$ cat src/rtl/ram_dual_port_pipe_pkg.sv
// ==============================================================
// ram_pkg : shared constants and helpers for ram_dual_port_pipe
// Rev 1.0
// ==============================================================
`default_nettype none

package ram_pkg;

  localparam int RD_LAT_MIN       = 1;
  localparam int RD_LAT_MAX       = 2;
  localparam int MODE_READ_FIRST  = 0;
  localparam int MODE_WRITE_FIRST = 1;

  function automatic int bytes_of(input int data_w);
    return data_w / 8;
  endfunction

endpackage

`default_nettype wire

$ cat src/rtl/ram_dual_port_pipe_if.sv
// ==============================================================
// ram_dual_port_pipe_if : write/read bus of the dual-port RAM
// Rev 1.0
// ==============================================================
`default_nettype none

interface ram_dual_port_pipe_if #(
  parameter int DATA_W = 8,
  parameter int ADDR_W = 4
);

  logic                  we;
  logic [ADDR_W-1:0]     waddr;
  logic [DATA_W/8-1:0]   wbe;
  logic [DATA_W-1:0]     data_in;
  logic                  re;
  logic [ADDR_W-1:0]     raddr;
  logic [DATA_W-1:0]     data_out;
  logic                  rd_valid;
  logic                  addr_err;

  modport master (
    output we, waddr, wbe, data_in, re, raddr,
    input  data_out, rd_valid, addr_err
  );

  modport slave (
    input  we, waddr, wbe, data_in, re, raddr,
    output data_out, rd_valid, addr_err
  );

endinterface

`default_nettype wire

$ cat src/rtl/ram_dual_port_pipe_rd_pipe.sv
// ==============================================================
// ram_rd_pipe : read-result output stage, one or two registers deep
// Rev 1.0
// ==============================================================
`default_nettype none

module ram_rd_pipe #(
  parameter int DATA_W = 8,
  parameter int RD_LAT = 1
) (
  input  logic              clk,
  input  logic              rst,
  input  logic              i_valid,
  input  logic [DATA_W-1:0] i_data,
  output logic              o_valid,
  output logic [DATA_W-1:0] o_data
);

  logic              r_s1_valid;
  logic [DATA_W-1:0] r_s1_data;

  // Data only moves with a valid result so the output holds between reads.
  always_ff @(posedge clk or negedge rst) begin
    if (!rst) begin
      r_s1_valid <= 1'b0;
      r_s1_data  <= '0;
    end else begin
      r_s1_valid <= i_valid;
      if (i_valid) begin
        r_s1_data <= i_data;
      end
    end
  end

  generate
    if (RD_LAT == 2) begin : g_lat2
      logic              r_s2_valid;
      logic [DATA_W-1:0] r_s2_data;

      always_ff @(posedge clk or negedge rst) begin
        if (!rst) begin
          r_s2_valid <= 1'b0;
          r_s2_data  <= '0;
        end else begin
          r_s2_valid <= r_s1_valid;
          if (r_s1_valid) begin
            r_s2_data <= r_s1_data;
          end
        end
      end

      assign o_valid = r_s2_valid;
      assign o_data  = r_s2_data;
    end else begin : g_lat1
      assign o_valid = r_s1_valid;
      assign o_data  = r_s1_data;
    end
  endgenerate

endmodule

`default_nettype wire

$ cat src/rtl/ram_dual_port_pipe.sv
// ==============================================================
// ram_dual_port_pipe : parametrised simple-dual-port synchronous RAM
// Rev 1.0
// ==============================================================
`default_nettype none

module ram_dual_port_pipe
  import ram_pkg::*;
#(
  parameter int DATA_W      = 8,
  parameter int ADDR_W      = 4,
  parameter int DEPTH       = 16,
  parameter int RD_LAT      = 1,
  parameter int WRITE_FIRST = 1
) (
  input  logic                 clk,
  input  logic                 rst,
  ram_dual_port_pipe_if.slave  bus
);

  localparam int              c_NBYTES = bytes_of(DATA_W);
  localparam logic [ADDR_W:0] c_DEPTH  = (ADDR_W + 1)'(DEPTH);

  generate
    if (RD_LAT < RD_LAT_MIN || RD_LAT > RD_LAT_MAX) begin : g_bad_rd_lat
      $fatal(1, "ram_dual_port_pipe: RD_LAT must be 1 or 2");
    end
    if (DATA_W < 8 || (DATA_W % 8) != 0) begin : g_bad_data_w
      $fatal(1, "ram_dual_port_pipe: DATA_W must be a non-zero multiple of 8");
    end
    if (DEPTH < 1 || DEPTH > (1 << ADDR_W)) begin : g_bad_depth
      $fatal(1, "ram_dual_port_pipe: DEPTH must be in 1..2**ADDR_W");
    end
    if (WRITE_FIRST != MODE_READ_FIRST && WRITE_FIRST != MODE_WRITE_FIRST) begin : g_bad_mode
      $fatal(1, "ram_dual_port_pipe: WRITE_FIRST must be 0 or 1");
    end
  endgenerate

  logic [DATA_W-1:0] r_mem [DEPTH];
  logic              r_addr_err;

  logic              w_wr_in_range;
  logic              w_rd_in_range;
  logic              w_wr_ok;
  logic              w_rd_ok;
  logic              w_collide;
  logic [DATA_W-1:0] w_wr_word;
  logic [DATA_W-1:0] w_rd_word;
  logic              w_pipe_valid;
  logic [DATA_W-1:0] w_pipe_data;

  assign w_wr_in_range = ({1'b0, bus.waddr} < c_DEPTH);
  assign w_rd_in_range = ({1'b0, bus.raddr} < c_DEPTH);
  assign w_wr_ok       = bus.we && w_wr_in_range;
  assign w_rd_ok       = bus.re && w_rd_in_range;
  assign w_collide     = w_wr_ok && (bus.waddr == bus.raddr);

  // Word as it will look after this edge's write: enabled bytes replaced.
  always_comb begin
    w_wr_word = r_mem[bus.waddr];
    for (int k = 0; k < c_NBYTES; k++) begin
      if (bus.wbe[k]) begin
        w_wr_word[8*k +: 8] = bus.data_in[8*k +: 8];
      end
    end
  end

  always_ff @(posedge clk or negedge rst) begin
    if (!rst) begin
      for (int i = 0; i < DEPTH; i++) begin
        r_mem[i] <= '0;
      end
    end else if (w_wr_ok) begin
      r_mem[bus.waddr] <= w_wr_word;
    end
  end

  // Out-of-range reads still complete, carrying zero.
  always_comb begin
    w_rd_word = '0;
    if (w_rd_ok) begin
      if (WRITE_FIRST == MODE_WRITE_FIRST && w_collide) begin
        w_rd_word = w_wr_word;
      end else begin
        w_rd_word = r_mem[bus.raddr];
      end
    end
  end

  always_ff @(posedge clk or negedge rst) begin
    if (!rst) begin
      r_addr_err <= 1'b0;
    end else begin
      r_addr_err <= (bus.we && !w_wr_in_range) || (bus.re && !w_rd_in_range);
    end
  end

  ram_rd_pipe #(
    .DATA_W (DATA_W),
    .RD_LAT (RD_LAT)
  ) u_rd_pipe (
    .clk     (clk),
    .rst     (rst),
    .i_valid (bus.re),
    .i_data  (w_rd_word),
    .o_valid (w_pipe_valid),
    .o_data  (w_pipe_data)
  );

  assign bus.data_out = w_pipe_data;
  assign bus.rd_valid = w_pipe_valid;
  assign bus.addr_err = r_addr_err;

endmodule

`default_nettype wire
$ cat src/flat_wrapper.sv
// flat-port wrapper written by rule: the top's interface ports become plain ports
module ram_dual_port_pipe_flat import ram_pkg::*;
#(
  parameter int DATA_W      = 8,
  parameter int ADDR_W      = 4,
  parameter int DEPTH       = 16,
  parameter int RD_LAT      = 1,
  parameter int WRITE_FIRST = 1
)
  (clk, rst, bus_we, bus_waddr, bus_wbe, bus_data_in, bus_re, bus_raddr, bus_data_out, bus_rd_valid, bus_addr_err);
  ram_dual_port_pipe_if #(.DATA_W(DATA_W), .ADDR_W(ADDR_W)) bus_i ();
  input  logic clk;
  input  logic rst;
  input wire logic [$bits(bus_i.we)-1:0] bus_we;
  input wire logic [$bits(bus_i.waddr)-1:0] bus_waddr;
  input wire logic [$bits(bus_i.wbe)-1:0] bus_wbe;
  input wire logic [$bits(bus_i.data_in)-1:0] bus_data_in;
  input wire logic [$bits(bus_i.re)-1:0] bus_re;
  input wire logic [$bits(bus_i.raddr)-1:0] bus_raddr;
  output wire logic [$bits(bus_i.data_out)-1:0] bus_data_out;
  output wire logic [$bits(bus_i.rd_valid)-1:0] bus_rd_valid;
  output wire logic [$bits(bus_i.addr_err)-1:0] bus_addr_err;
  assign bus_i.we = bus_we;
  assign bus_i.waddr = bus_waddr;
  assign bus_i.wbe = bus_wbe;
  assign bus_i.data_in = bus_data_in;
  assign bus_i.re = bus_re;
  assign bus_i.raddr = bus_raddr;
  assign bus_data_out = bus_i.data_out;
  assign bus_rd_valid = bus_i.rd_valid;
  assign bus_addr_err = bus_i.addr_err;
  ram_dual_port_pipe #(.DATA_W(DATA_W), .ADDR_W(ADDR_W), .DEPTH(DEPTH), .RD_LAT(RD_LAT), .WRITE_FIRST(WRITE_FIRST)) u_core (.clk(clk), .rst(rst), .bus(bus_i));
endmodule
$ cat config.mk
export PLATFORM = asap7
export DESIGN_NAME = ram_dual_port_pipe_flat
export DESIGN_NICKNAME = d
export VERILOG_FILES = /design/src/rtl/ram_dual_port_pipe_pkg.sv /design/src/rtl/ram_dual_port_pipe_if.sv /design/src/rtl/ram_dual_port_pipe_rd_pipe.sv /design/src/rtl/ram_dual_port_pipe.sv /design/src/flat_wrapper.sv
export SDC_FILE = /design/constraint.sdc
export NUM_CORES = 1
export LEC_CHECK = 0
export ABC_AREA = 1
export BUFFER_PORTS_ARGS = -buffer_cell BUFx2_ASAP7_75t_R
export CORE_ASPECT_RATIO = 0.5
export CORE_UTILIZATION = 55
export CORNER = TC
export DETAILED_ROUTE_END_ITERATION = 12
export PLACE_DENSITY_LB_ADDON = 0.05
export SLEW_MARGIN = 5
export SYNTH_ARGS = -nofsm -noshare
export SYNTH_HDL_FRONTEND = slang
export SYNTH_SLANG_ARGS = --single-unit
export TNS_END_PERCENT = 50
$ cat constraint.sdc
# times in ps, capacitances in fF
create_clock -name clk -period 630 [get_ports clk]
set_input_delay 31.5 -clock clk [delete_from_list [all_inputs] [get_ports clk]]
set_output_delay 31.5 -clock clk [all_outputs]
set_load 1 [all_outputs]
==> impl_metrics.sql, run 1 <==
INSERT INTO impl_metrics (metric_group, metric, value, unit) VALUES
('status', 'outcome', 'finished clean', ''),
('clock_tree', 'clock-root-buffer', 'BUFx8', ''),
('clock_tree', 'cts_buffer_depth', '2', ''),
('yosys', 'synth_area_leaders', 'DFFASRHQNx1 35%, AOI21x1 17%, NOR2x1 16%', ''),
('timing', 'clock_skew', '8.82', 'ps'),
('critical_path', 'cpPeakStageDelay', '110', 'ps'),
('timing', 'layout_worst_path_cycle_share', '69.5', '%'),
('placed_design', 'port_buffers', '29', ''),
('power_and_ir_drop', 'sw_ratio', '37.1', '%'),
('critical_path', 'crit_required', '679', 'ps'),
('cells_and_area', 'layout.cells.most_common', 'NOR2x1', ''),
('yosys', 'synth_top_area_cell', 'DFFASRHQNx1', ''),
('die', 'design.die.area', '347', 'um2'),
('yosys', 'post_synth_num_cell_types', '30', ''),
('grt', 'globalRoute.totalOverflow', '0', ''),
('power_and_ir_drop', 'power_frac_comb', '30.8', '%'),
('placed_design', 'dpl.hpwl', '2350', 'um'),
('critical_path', 'crit_type', 'input pin to register', ''),
('drt', 'm3RoutedLength', '1590', 'um'),
('drt', 'detail_route.drc_violations', '0', ''),
('yosys', 'synth.cell_area', '150', 'um2'),
('yosys', 'synth-async-reset-ratio', '100', '%'),
('die', 'die_w', '25.4', 'um'),
('cells_and_area', 'final_core_utilization', '60.0', '%'),
('clock_tree', 'clock_buffer_count_from_cts', '17', ''),
('timing', 'timing.fmax', '2.28', 'GHz'),
('critical_path', 'cell_by_cell_listing_of_the_critical_path', 'BUFx2 > INVx3 > NAND2x1 > INVx1 > AND3x1 > NOR2x1 > AOI21x1', ''),
('power_and_ir_drop', 'switching_power', '0.405', 'mW'),
('clock_tree', 'clkTransAtPathRegs', '12', 'ps'),
('die', 'die_height', '13.7', 'um'),
('critical_path', 'critical_path_peak_fanout', '26', ''),
('timing', 'final-setup-viol-count', '0', ''),
('die', 'ios', '31', ''),
('grt', 'largest_net_degree_at_the_start_of_global_routing', '91', ''),
('timing', 'minimum_clock_period_after_layout', '438', 'ps'),
('cells_and_area', 'area_growth', '5.71', '%'),
('clock_tree', 'worst_skew_pair.late_latency', '82', 'ps'),
('clock_tree', 'cts_sinks', '137', ''),
('grt', 'use_m3', '22.5', '%'),
('placed_design', 'globalplace.congestion', '0.584', ''),
('power_and_ir_drop', 'power.density', '6880', 'nW/um2'),
('yosys', 'ys_ff_latch', '137', ''),
('job', 'cap_viol_max_count', '0', ''),
('cells_and_area', 'most_used_cells_in_the_layout_excluding_fill_and_tap_cells', '268 x NOR2x1, 224 x AOI21x1, 147 x INVx1', ''),
('critical_path', 'cp-start-kind', 'input pin', ''),
('power_and_ir_drop', 'power.clock.fraction', '32.5', '%'),
('timing', 'min_hold_slack', '2.99', 'ps'),
('cells_and_area', 'final_net_count', '1259', ''),
('die', 'placementRows', '42', ''),
('drt', 'm2_routed_length', '1380', 'um'),
('grt', 'grt_pass1_wl', '5170', 'um'),
('timing', 'hold_viol_final', '0', ''),
('yosys', 'seq_area_frac_synth', '34.6', '%'),
('yosys', 'ys.flop_type', 'DFFASRHQNx1', ''),
('cells_and_area', 'diodes', '0', ''),
('yosys', 'gate_count_after_technology_mapping', '1132', ''),
('grt', 'use_m2', '31.6', '%'),
('clock_tree', 'cts_max_level', '4', ''),
('clock_tree', 'holdBufCountCts', '3', ''),
('grt', 'first_global_vias', '8943', ''),
('drt', 'route.vias.total', '10200', ''),
('drt', 'm4_wirelength', '402', 'um'),
('power_and_ir_drop', 'ir_drop', '3.21', 'mV'),
('clock_tree', 'cts-resized-gates', '0', ''),
('die', 'starting_density_of_the_core', '56.7', '%'),
('grt', 'grt.busiest_layer', 'M2', ''),
('cells_and_area', 'post_route_cells_drive_above_1_share', '9.92', '%'),
('grt', 'grt_util_all_layers', '12.2', '%'),
('power_and_ir_drop', 'report.power.total', '1.09', 'mW'),
('timing', 'grt_setup_unrepaired', 'false', ''),
('timing', 'drv_slew', '0', '');
[cell usage after synthesis (9+ instances only)]
| library cell | number |
|---|---|
| BUFx3 | 24 |
| AND3x1 | 17 |
| DFFASRHQNx1 | 137 |
| BUFx2 | 32 |
| INVx1 | 148 |
| NAND2x1 | 19 |
| AND2x2 | 9 |
| NAND3x2 | 9 |
| OAI21x1 | 128 |
| BUFx12f | 11 |
| AO21x1 | 24 |
| NAND2x2 | 11 |
| AOI21x1 | 224 |
| OAI22x1 | 16 |
| NOR2x1 | 268 |
| BUFx6f | 11 |
[worst reg2reg max path, stage delays in order, from the launching register on]
cell and delay, ps:
DFFASRHQNx1 71, NOR2x1 20, OAI21x1 15, AOI21x1 23, NOR2x1 32, NAND3x2 27, NAND2x2 46, AOI21x1 31
[flip-flops by register name (all words and copies together) (netlist names)]
name and cells:
u_core.u_rd_pipe.o_valid 1, u_core.r_mem 128, u_core.u_rd_pipe.o_data 8
[routing by layer]
layer  vias to the layer above  share of wire (%)
M7                           -                  0
M6                           0                  0
M5                           0                1.7
M4                          60                 12
M3                         681                 46
M2                        5816                 40
M1                        3680                  -
[per-stage QoR]
step | std cells | instance area, um2 | setup WS [ps]
finish | 1334 | 159 | 192
detailed placement | 1300 | 151 | 136
floorplan | 1268 | 156 | 367
global route | 1334 | 159 | 185
CTS | 1334 | 159 | 211
global placement | 1300 | 151 | 139
[power groups by stage]
| stage | logic [mW] | clock network (mW) | registers [mW] |
|---|---|---|---|
| after floorplan | 0.307 | 0 | 0.394 |
| after global placement | 0.329 | 0 | 0.404 |
| after detailed placement | 0.333 | 0 | 0.404 |
| after CTS | 0.335 | 0.356 | 0.401 |
| after global routing | 0.354 | 0.366 | 0.406 |
| final | 0.336 | 0.354 | 0.401 |
[final cells by class]
type                    instances  area [um2]  area share (%)
clock buffers                  27        7.09            4.47
clock inverters                 4       0.321           0.202
inverters                     152        6.82            4.30
multi-input cells             752        80.8            51.0
flip-flops and latches        137        51.9            32.7
well taps                      84        2.45            1.54
tie cells                     138        6.04            3.81
repair buffers                 40        3.13            1.98
[logic make-up after synthesis]
| family | Yosys count | share of synthesized area [%] |
|---|---|---|
| buf+inv | 241 | 11.5 |
| compound gates | 400 | 31.2 |
| xor+xnor | 3 | 0.321 |
| flops | 137 | 34.6 |
| simple gates | 349 | 22.3 |
| other cells | 2 | 0.0583 |
[path summary, 6_finish.rpt]
path                                            startpoint  cells after the start                    endpoint  slack (ps)
worst max-delay path                          bus_waddr[1]                      7            u_core.r_mem[87]         192
worst min-delay path                        bus_data_in[3]                      4  u_core.u_rd_pipe.o_data[3]           3
worst max register to register            u_core.r_mem[77]                      7            u_core.r_mem[29]         335
worst min register to register  u_core.u_rd_pipe.o_data[5]                      3  u_core.u_rd_pipe.o_data[5]          73
max in group asynchronous                              rst                      3            u_core.r_mem[32]         430
min in group asynchronous                              rst                      2            u_core.r_mem[97]           5
Note: power is estimated with default switching activity, not from simulation.
==> run 2, diff against run 1 <==
==> constraint.sdc (replaced) <==
# times in ps, capacitances in fF
create_clock -name clk -period 380 [get_ports clk]
set_input_delay 19 -clock clk [delete_from_list [all_inputs] [get_ports clk]]
set_output_delay 19 -clock clk [all_outputs]
set_load 1 [all_outputs]
==> run 2 against run 1 <==
  * Global-route usage up 0.45 points
  * First-iteration DRC count up 33%
  * Largest power group unchanged
  * Clock power up 67%
  * Via count up 2.6%
  * Power up 67%
  * Routed wire length up 2.3%
  * Critical path type is now register to register
  * Die area unchanged
==> impl_metrics.sql, run 2 (synthesis results as in run 1) <==
INSERT INTO impl_metrics (metric_group, metric, value, unit) VALUES
('status', 'outcome', 'finished clean', ''),
('cells_and_area', 'diodes', '0', ''),
('cells_and_area', 'final_net_count', '1315', ''),
('cells_and_area', 'number_of_flip_flops_in_the_largest_register', '128', ''),
('cells_and_area', 'area_growth', '9.36', '%'),
('cells_and_area', 'layout.filler_cells', '1447', ''),
('clock_tree', 'cts_sinks', '137', ''),
('power_and_ir_drop', 'power.density', '11100', 'nW/um2'),
('die', 'core-area', '265', 'um2'),
('clock_tree', 'clock-root-buffer', 'BUFx8', ''),
('cells_and_area', 'multi_input_area', '80.8', 'um2'),
('clock_tree', 'clock_buffer_count_from_cts', '17', ''),
('die', 'starting_density_of_the_core', '56.7', '%'),
('timing', 'clock_skew', '8.51', 'ps'),
('drt', 'drt_pre_antenna_iters', '3', ''),
('timing', 'hold_viol_final', '0', ''),
('timing', 'final.setup.tns', '0', 'ps'),
('die', 'ios', '31', ''),
('cells_and_area', 'register_with_the_most_flip_flops', 'u_core.r_mem', ''),
('grt', 'globalRoute.totalOverflow', '0', ''),
('hold_path', 'timing.hold.worst.class', 'input pin to register', ''),
('critical_path', 'timing.critical_path.to_type', 'register', ''),
('grt', 'first_global_vias', '9349', ''),
('drt', 'detail_route.drc_violations', '0', ''),
('placed_design', 'globalplace.congestion', '0.600', ''),
('cells_and_area', 'most_used_cells_in_the_layout_excluding_fill_and_tap_cells', '268 x NOR2x1, 224 x AOI21x1, 147 x INVx1', ''),
('critical_path', 'startpoint_of_the_lowest_slack_register_to_register_path', 'u_core.r_mem[2]', ''),
('timing', 'timing.fmax', '3.59', 'GHz'),
('clock_tree', 'worst_skew_pair.late_latency', '82', 'ps'),
('timing', 'minimum_clock_period_after_layout', '279', 'ps'),
('drt', 'routed_wirelength', '3510', 'um'),
('critical_path', 'crit_type', 'register to register', ''),
('timing', 'grt_setup_unrepaired', 'false', ''),
('power_and_ir_drop', 'report.power.total', '1.82', 'mW'),
('placed_design', 'area_after_detailed_placement', '156', 'um2'),
('clock_tree', 'cts_setup_buffers', '0', ''),
('timing', 'slew_at_the_pin_closest_to_its_max_slew_limit', '168', 'ps'),
('critical_path', 'critical_path_peak_fanout', '16', ''),
('critical_path', 'r2r_setup_slack', '101', 'ps'),
('drt', 'm2_routed_length', '1360', 'um'),
('cells_and_area', 'layout.area.seq', '51.9', 'um2'),
('placed_design', 'dpl.hpwl', '2520', 'um'),
('timing', 'final.setup.worst_slack', '101', 'ps'),
('hold_path', 'timing.hold.worst_path_depth', '4', ''),
('placed_design', 'port_buffers', '29', ''),
('grt', 'grt_util_all_layers', '12.7', '%'),
('cells_and_area', 'post_route_cells_drive_above_1_share', '13.8', '%'),
('cells_and_area', 'layout.cells.most_common', 'NOR2x1', ''),
('cells_and_area', 'final_core_utilization', '62.0', '%'),
('critical_path', 'crit_reg_reg_endpoint', 'u_core.r_mem[26]', ''),
('drt', 'm4_wirelength', '457', 'um'),
('die', 'placementRows', '42', ''),
('drt', 'wire_per_inst', '2.52', 'um'),
('cells_and_area', 'finish.instance_area', '164', 'um2'),
('drt', 'route.vias.total', '10500', ''),
('hold_path', 'timing.hold.worst.start', 'bus_data_in[5]', ''),
('clock_tree', 'clock_tree_from_tritoncts', 'done', ''),
('die', 'design.die.area', '347', 'um2'),
('timing', 'slew-limit-headroom', '47.5', '%'),
('die', 'die_height', '13.7', 'um'),
('timing', 'drv_slew', '0', ''),
('clock_tree', 'cts_buffer_depth', '2', ''),
('grt', 'grt_pass1_wl', '5400', 'um'),
('grt', 'largest_net_degree_at_the_start_of_global_routing', '64', ''),
('timing', 'layout_worst_path_cycle_share', '73.3', '%'),
('clock_tree', 'cts_max_level', '4', ''),
('die', 'die_w', '25.4', 'um'),
('hold_path', 'worstHoldEndpoint', 'u_core.u_rd_pipe.o_data[5]', ''),
('drt', 'antenna_left', '0', ''),
('critical_path', 'worstPathArrival', '335', 'ps'),
('drt', 'm3RoutedLength', '1630', 'um'),
('job', 'cap_viol_max_count', '0', ''),
('clock_tree', 'clkTransAtPathRegs', '13', 'ps'),
('critical_path', 'cp-start-kind', 'register', ''),
('drt', 'vias_per_cell', '7.55', ''),
('critical_path', 'worst_r2r_path_depth', '7', ''),
('critical_path', 'crit_required', '437', 'ps'),
('timing', 'final-setup-viol-count', '0', ''),
('power_and_ir_drop', 'leakage', '104', 'nW'),
('placed_design', 'dp_slack', '38.1', 'ps'),
('power_and_ir_drop', 'ir_drop', '4.99', 'mV'),
('drt', 'drt_first_iter_violations', '224', '');
run 2: final cells by class:
type | count | share of cell area, %
Multi-Input combinational cell | 752 | 49.3
Sequential cell | 137 | 31.6
Timing Repair Buffer | 96 | 5.24
Clock buffer | 29 | 4.37
Inverter | 152 | 4.16
Tie cell | 138 | 3.68
Tap cell | 84 | 1.49
Clock inverter | 3 | 0.142
run 2: timing repair:
action,CTS,global route
resized for setup,0,0
hold buffers,16,0
hold endpoints to repair,71,0
run 2: report_power, final:
part / total [mW] / internal [mW] / switching, mW / leakage (nW)
sequential: 0.666 / 0.540 / 0.126 / 24.9
combinational: 0.561 / 0.212 / 0.349 / 67.8
clock: 0.590 / 0.393 / 0.197 / 11.3
total: 1.82 / 1.14 / 0.672 / 104
run 2: worst max-delay path by stage:
stage | start | end | slack, ps | cells after the start
finish | u_core.r_mem[2] | u_core.r_mem[26] | 101 | 7
detailed placement | bus_waddr[0] | u_core.r_mem[106] | 38 | 8
global route | u_core.r_mem[0] | u_core.r_mem[72] | 91 | 7
CTS | u_core.r_mem[0] | u_core.r_mem[72] | 103 | 7
floorplan | bus_waddr[0] | u_core.r_mem[27] | 130 | 12
global placement | bus_waddr[0] | u_core.r_mem[8] | 46 | 10
run 2: through the flow:
stage,hold slack (ps),cells
2_1_floorplan,-2.16,1268
5_1_grt,3.52,1391
3_3_place_gp,40.7,1343
4_1_cts,4.20,1391
6_report,5.90,1391
3_5_place_dp,40.9,1343
run 2: per-layer routing:
metal | global-route usage [%] | share of wire [%]
M2 | 32.0 | 39
M3 | 23.4 | 46
M4 | 4.53 | 13
M5 | 2.57 | 1.7
M6 | 0 | 0
M7 | 0 | 0
run 2: critical path, cell delays in order, from the launching register on:
cell         delay [ps]
DFFASRHQNx1          76
NOR2x2               16
OAI21x1              11
AOI21x1              17
NOR2x1               26
NAND3x2              27
NAND2x2              42
AOI21x1              24
==> run 3, diff against run 2 <==
--- a/config.mk
+++ b/config.mk
@@ -5,7 +5,7 @@
 export SDC_FILE = /design/constraint.sdc
 export NUM_CORES = 1
 export LEC_CHECK = 0
-export ABC_AREA = 1
+export ABC_AREA = 0
 export BUFFER_PORTS_ARGS = -buffer_cell BUFx2_ASAP7_75t_R
 export CORE_ASPECT_RATIO = 0.5
 export CORE_UTILIZATION = 55
==> constraint.sdc (replaced) <==
# times in ps, capacitances in fF
create_clock -name clk -period 255 [get_ports clk]
set_input_delay 12.75 -clock clk [delete_from_list [all_inputs] [get_ports clk]]
set_output_delay 12.75 -clock clk [all_outputs]
set_load 1 [all_outputs]
==> run 3 against run 2 <==
  * Worst hold slack improved by 1.2 ps
  * Register-to-register slack worse by 130 ps
  * First-iteration DRC count up 14%
  * Setup slack worse by 130 ps
  * Die area shrank 14%
  * Non-clock buffer count is 114 higher
  * The flow now finishes with violations (negative setup slack)
  * Clock skew up 4.7 ps
  * Critical endpoint is now u_core.u_rd_pipe.o_data[7]
  * Routed wire length rose by 3.1%
  * Global-route usage grew 2.0 points
  * Largest power group is now combinational logic
  * Critical path depth unchanged
==> impl_metrics.sql, run 3 <==
INSERT INTO impl_metrics (metric_group, metric, value, unit) VALUES
('status', 'outcome', 'finished with violations', ''),
('status', 'violations_in_the_final_reports', 'negative setup slack', ''),
('power_and_ir_drop', 'leakage', '114', 'nW'),
('placed_design', 'dpl.cell_count', '1287', ''),
('timing', 'grt_setup_unrepaired', 'true', ''),
('job', 'cap_viol_max_count', '0', ''),
('drt', 'detail_route.drc_violations', '0', ''),
('drt', 'route.vias.total', '10600', ''),
('timing', 'final-setup-viol-count', '131', ''),
('critical_path', 'critical_path_peak_fanout', '9', ''),
('cells_and_area', 'diodes', '0', ''),
('cells_and_area', 'number_of_flip_flops_in_the_largest_register', '128', ''),
('yosys', 'gate_count_after_technology_mapping', '964', ''),
('yosys', 'ys.flop_type', 'DFFASRHQNx1', ''),
('clock_tree', 'worst_skew_pair.late_latency', '86', 'ps'),
('timing', 'layout_worst_path_cycle_share', '112', '%'),
('cells_and_area', 'layout.filler_cells', '1207', ''),
('timing', 'minimum_clock_period_after_layout', '284', 'ps'),
('power_and_ir_drop', 'report.power.total', '2.71', 'mW'),
('cells_and_area', 'most_used_cells_in_the_layout_excluding_fill_and_tap_cells', '175 x NAND2x1, 137 x BUFx3, 137 x DFFASRHQNx1, 137 x TIEHIx1, 115 x AO21x1', ''),
('clock_tree', 'clock_buffer_count_from_cts', '17', ''),
('power_and_ir_drop', 'power_frac_comb', '36.1', '%'),
('timing', 'slew-limit-headroom', '37.3', '%'),
('placed_design', 'globalplace.congestion', '0.639', ''),
('critical_path', 'crit_required', '325', 'ps'),
('cells_and_area', 'area_growth', '21.7', '%'),
('die', 'core-area', '226', 'um2'),
('hold_path', 'timing.hold.worst.class', 'input pin to register', ''),
('power_and_ir_drop', 'power.density', '17500', 'nW/um2'),
('die', 'die_w', '23.5', 'um'),
('cells_and_area', 'final_net_count', '1271', ''),
('drt', 'vias_per_cell', '7.93', ''),
('drt', 'drt_pre_antenna_iters', '4', ''),
('timing', 'clock_skew', '13.2', 'ps'),
('grt', 'globalRoute.totalOverflow', '0', ''),
('cells_and_area', 'register_with_the_most_flip_flops', 'u_core.r_mem', ''),
('timing', 'drv_slew', '0', ''),
('power_and_ir_drop', 'power.clock.fraction', '30.2', '%'),
('critical_path', 'cell_by_cell_listing_of_the_critical_path', 'NOR2x1 > AO21x1 > AO32x1 > OR4x1 > OA22x2 > BUFx6f > OA21x2', ''),
('die', 'die_height', '12.7', 'um'),
('power_and_ir_drop', 'design_internal_power', '1.89', 'mW'),
('yosys', 'syn_area_per_cell', '0.132', 'um2'),
('yosys', 'synth_area_leaders', 'DFFASRHQNx1 41%, NAND2x1 12%, OA211x2 10%', ''),
('drt', 'routed_wirelength', '3620', 'um'),
('grt', 'grt_pass1_wl', '5310', 'um'),
('drt', 'antenna_left', '0', ''),
('yosys', 'yosys.cell_count.top_type', 'NAND2x1', ''),
('critical_path', 'timing.critical_path.to_type', 'register', ''),
('critical_path', 'worstPathArrival', '354', 'ps'),
('grt', 'largest_net_degree_at_the_start_of_global_routing', '44', ''),
('clock_tree', 'clkTransAtPathRegs', '13', 'ps'),
('clock_tree', 'clock_tree_from_tritoncts', 'done', ''),
('power_and_ir_drop', 'power.sequential.fraction', '33.7', '%'),
('die', 'ios', '31', ''),
('timing', 'slew_at_the_pin_closest_to_its_max_slew_limit', '201', 'ps'),
('yosys', 'post_synth_num_cell_types', '29', ''),
('die', 'design.die.area', '299', 'um2'),
('yosys', 'ys_ff_latch', '137', ''),
('drt', 'drt_first_iter_violations', '256', ''),
('yosys', 'synth-async-reset-ratio', '100', '%'),
('power_and_ir_drop', 'switching_power', '0.819', 'mW'),
('clock_tree', 'cts_buffer_depth', '2', ''),
('die', 'starting_density_of_the_core', '56.2', '%'),
('critical_path', 'cp-start-kind', 'register', ''),
('drt', 'wire_per_inst', '2.70', 'um'),
('critical_path', 'critical_path.slowest_cell', 'DFFASRHQNx1', ''),
('timing', 'hold_viol_final', '0', ''),
('grt', 'grt_util_all_layers', '14.7', '%'),
('yosys', 'yosysTopAreaCellShare', '40.9', '%'),
('cells_and_area', 'layout.cells.most_common', 'NAND2x1', ''),
('power_and_ir_drop', 'ir_drop', '10.9', 'mV'),
('cells_and_area', 'post_route_cells_drive_above_1_share', '38.6', '%'),
('placed_design', 'dpl.hpwl', '2420', 'um'),
('critical_path', 'cpPeakStageDelay', '63', 'ps'),
('critical_path', 'crit_type', 'register to register', ''),
('yosys', 'seq_area_frac_synth', '40.9', '%'),
('timing', 'final.setup.tns', '-1978', 'ps'),
('clock_tree', 'clock-root-buffer', 'BUFx8', ''),
('clock_tree', 'cts_max_level', '4', ''),
('grt', 'first_global_vias', '9129', ''),
('placed_design', 'port_buffers', '29', ''),
('timing', 'timing.fmax', '3.52', 'GHz'),
('timing', 'final.setup.worst_slack', '-29.4', 'ps'),
('yosys', 'synthesis.yosys.warnings', '1', ''),
('yosys', 'synth_top_area_cell', 'DFFASRHQNx1', ''),
('die', 'placementRows', '39', ''),
('yosys', 'synth.cell_area', '127', 'um2'),
('yosys', 'yosys-top-cells-count', '175 x NAND2x1, 137 x DFFASRHQNx1, 117 x AO21x1', ''),
('power_and_ir_drop', 'sw_ratio', '30.2', '%'),
('clock_tree', 'cts_sinks', '137', ''),
('cells_and_area', 'count_of_placed_standard_cells_in_the_final_layout_fillers_left_out', '1338', ''),
('timing', 'min_hold_slack', '7.07', 'ps');
[run 3: cell count changes after synthesis, sizes merged, moves of 9 or more]
cell / change
AO21: +104
NAND3: -9
AND3: -9
INV: -46
OAI21: -128
OA33: +16
AOI21: -224
OA211: +111
OA21: +82
NAND2: +145
OAI22: -16
NOR2: -203
[run 3: through the flow]
| step | util [%] | worst slack, ps | area (um2) |
|---|---|---|---|
| 2_1_floorplan | - | 0.115 | 133 |
| 3_3_place_gp | 64.4 | -37.9 | 145 |
| 3_5_place_dp | 64.4 | -38.0 | 145 |
| 4_1_cts | 68.3 | -16.9 | 154 |
| 5_1_grt | 68.4 | -28.1 | 155 |
| 6_report | 68.4 | -29.4 | 155 |
[run 3: worst max-delay path: cells and delay by family (launching register included)]
kind | cells | cell delay [ps]
compound gates | 4 | 118
flops | 1 | 63
simple gates | 2 | 59
buf+inv | 1 | 23
[run 3: cells by family after synthesis]
| logic type | synth area share, % |
|---|---|
| buffers and inverters | 9.77 |
| other | 0.0689 |
| DFF | 40.9 |
| and+or+nand+nor | 19.5 |
| AOI/OAI and AO/OA | 29.2 |
| xor gates and xnor gates | 0.505 |
[run 3: path summary, 6_finish.rpt]
kind                                   from                    endpoint  slack [ps]  cells past startpoint
max                        u_core.r_mem[63]  u_core.u_rd_pipe.o_data[7]         -29                      7
min                          bus_data_in[1]            u_core.r_mem[57]           7                      3
max reg2reg                u_core.r_mem[63]  u_core.u_rd_pipe.o_data[7]         -29                      7
min reg2reg                u_core.r_mem[95]            u_core.r_mem[95]          72                      2
max in group asynchronous               rst            u_core.r_mem[13]         156                      5
min in group asynchronous               rst           u_core.r_mem[124]           9                      5
[run 3: final cells by class]
cell class | instances | area (um2) | area share, %
multi-input cells | 640 | 63.1 | 40.8
flip-flops and latches | 137 | 51.9 | 33.6
repair buffers | 210 | 19.7 | 12.7
clock buffers | 28 | 6.71 | 4.34
tie cells | 138 | 6.04 | 3.91
inverters | 106 | 4.71 | 3.05
well taps | 78 | 2.27 | 1.47
clock inverters | 1 | 0.0729 | 0.0472
[run 3: timing repair]
| item | CTS | global route |
|---|---|---|
| hold buffers | 12 | 2 |
| endpoints found under the setup margin | 136 | 136 |
| cloned | 4 | 0 |
| hold endpoints to repair | 65 | 8 |
| setup buffers | 4 | 0 |
| gates resized for setup | 3 | 3 |
| pin swaps | 24 | 23 |
[run 3: power groups by stage]
stage	Sequential (mW)	Combinational [mW]	Clock (mW)
after floorplan	0.951	0.624	0
final	0.913	0.979	0.819
after CTS	0.912	0.966	0.822
after global routing	0.921	1.02	0.844
after detailed placement	0.920	0.943	0
after global placement	0.919	0.935	0
[run 3: routing by layer]
layer	vias to the layer above	routed length, um	global-route usage [%]	part of all wire, %
M5	0	73	2.90	2.0
M1	3739	-	-	-
M3	965	1600	26.4	44
M4	71	686	8.21	19
M6	0	0	0	0
M7	-	0	0	0
M2	5840	1250	35.2	35
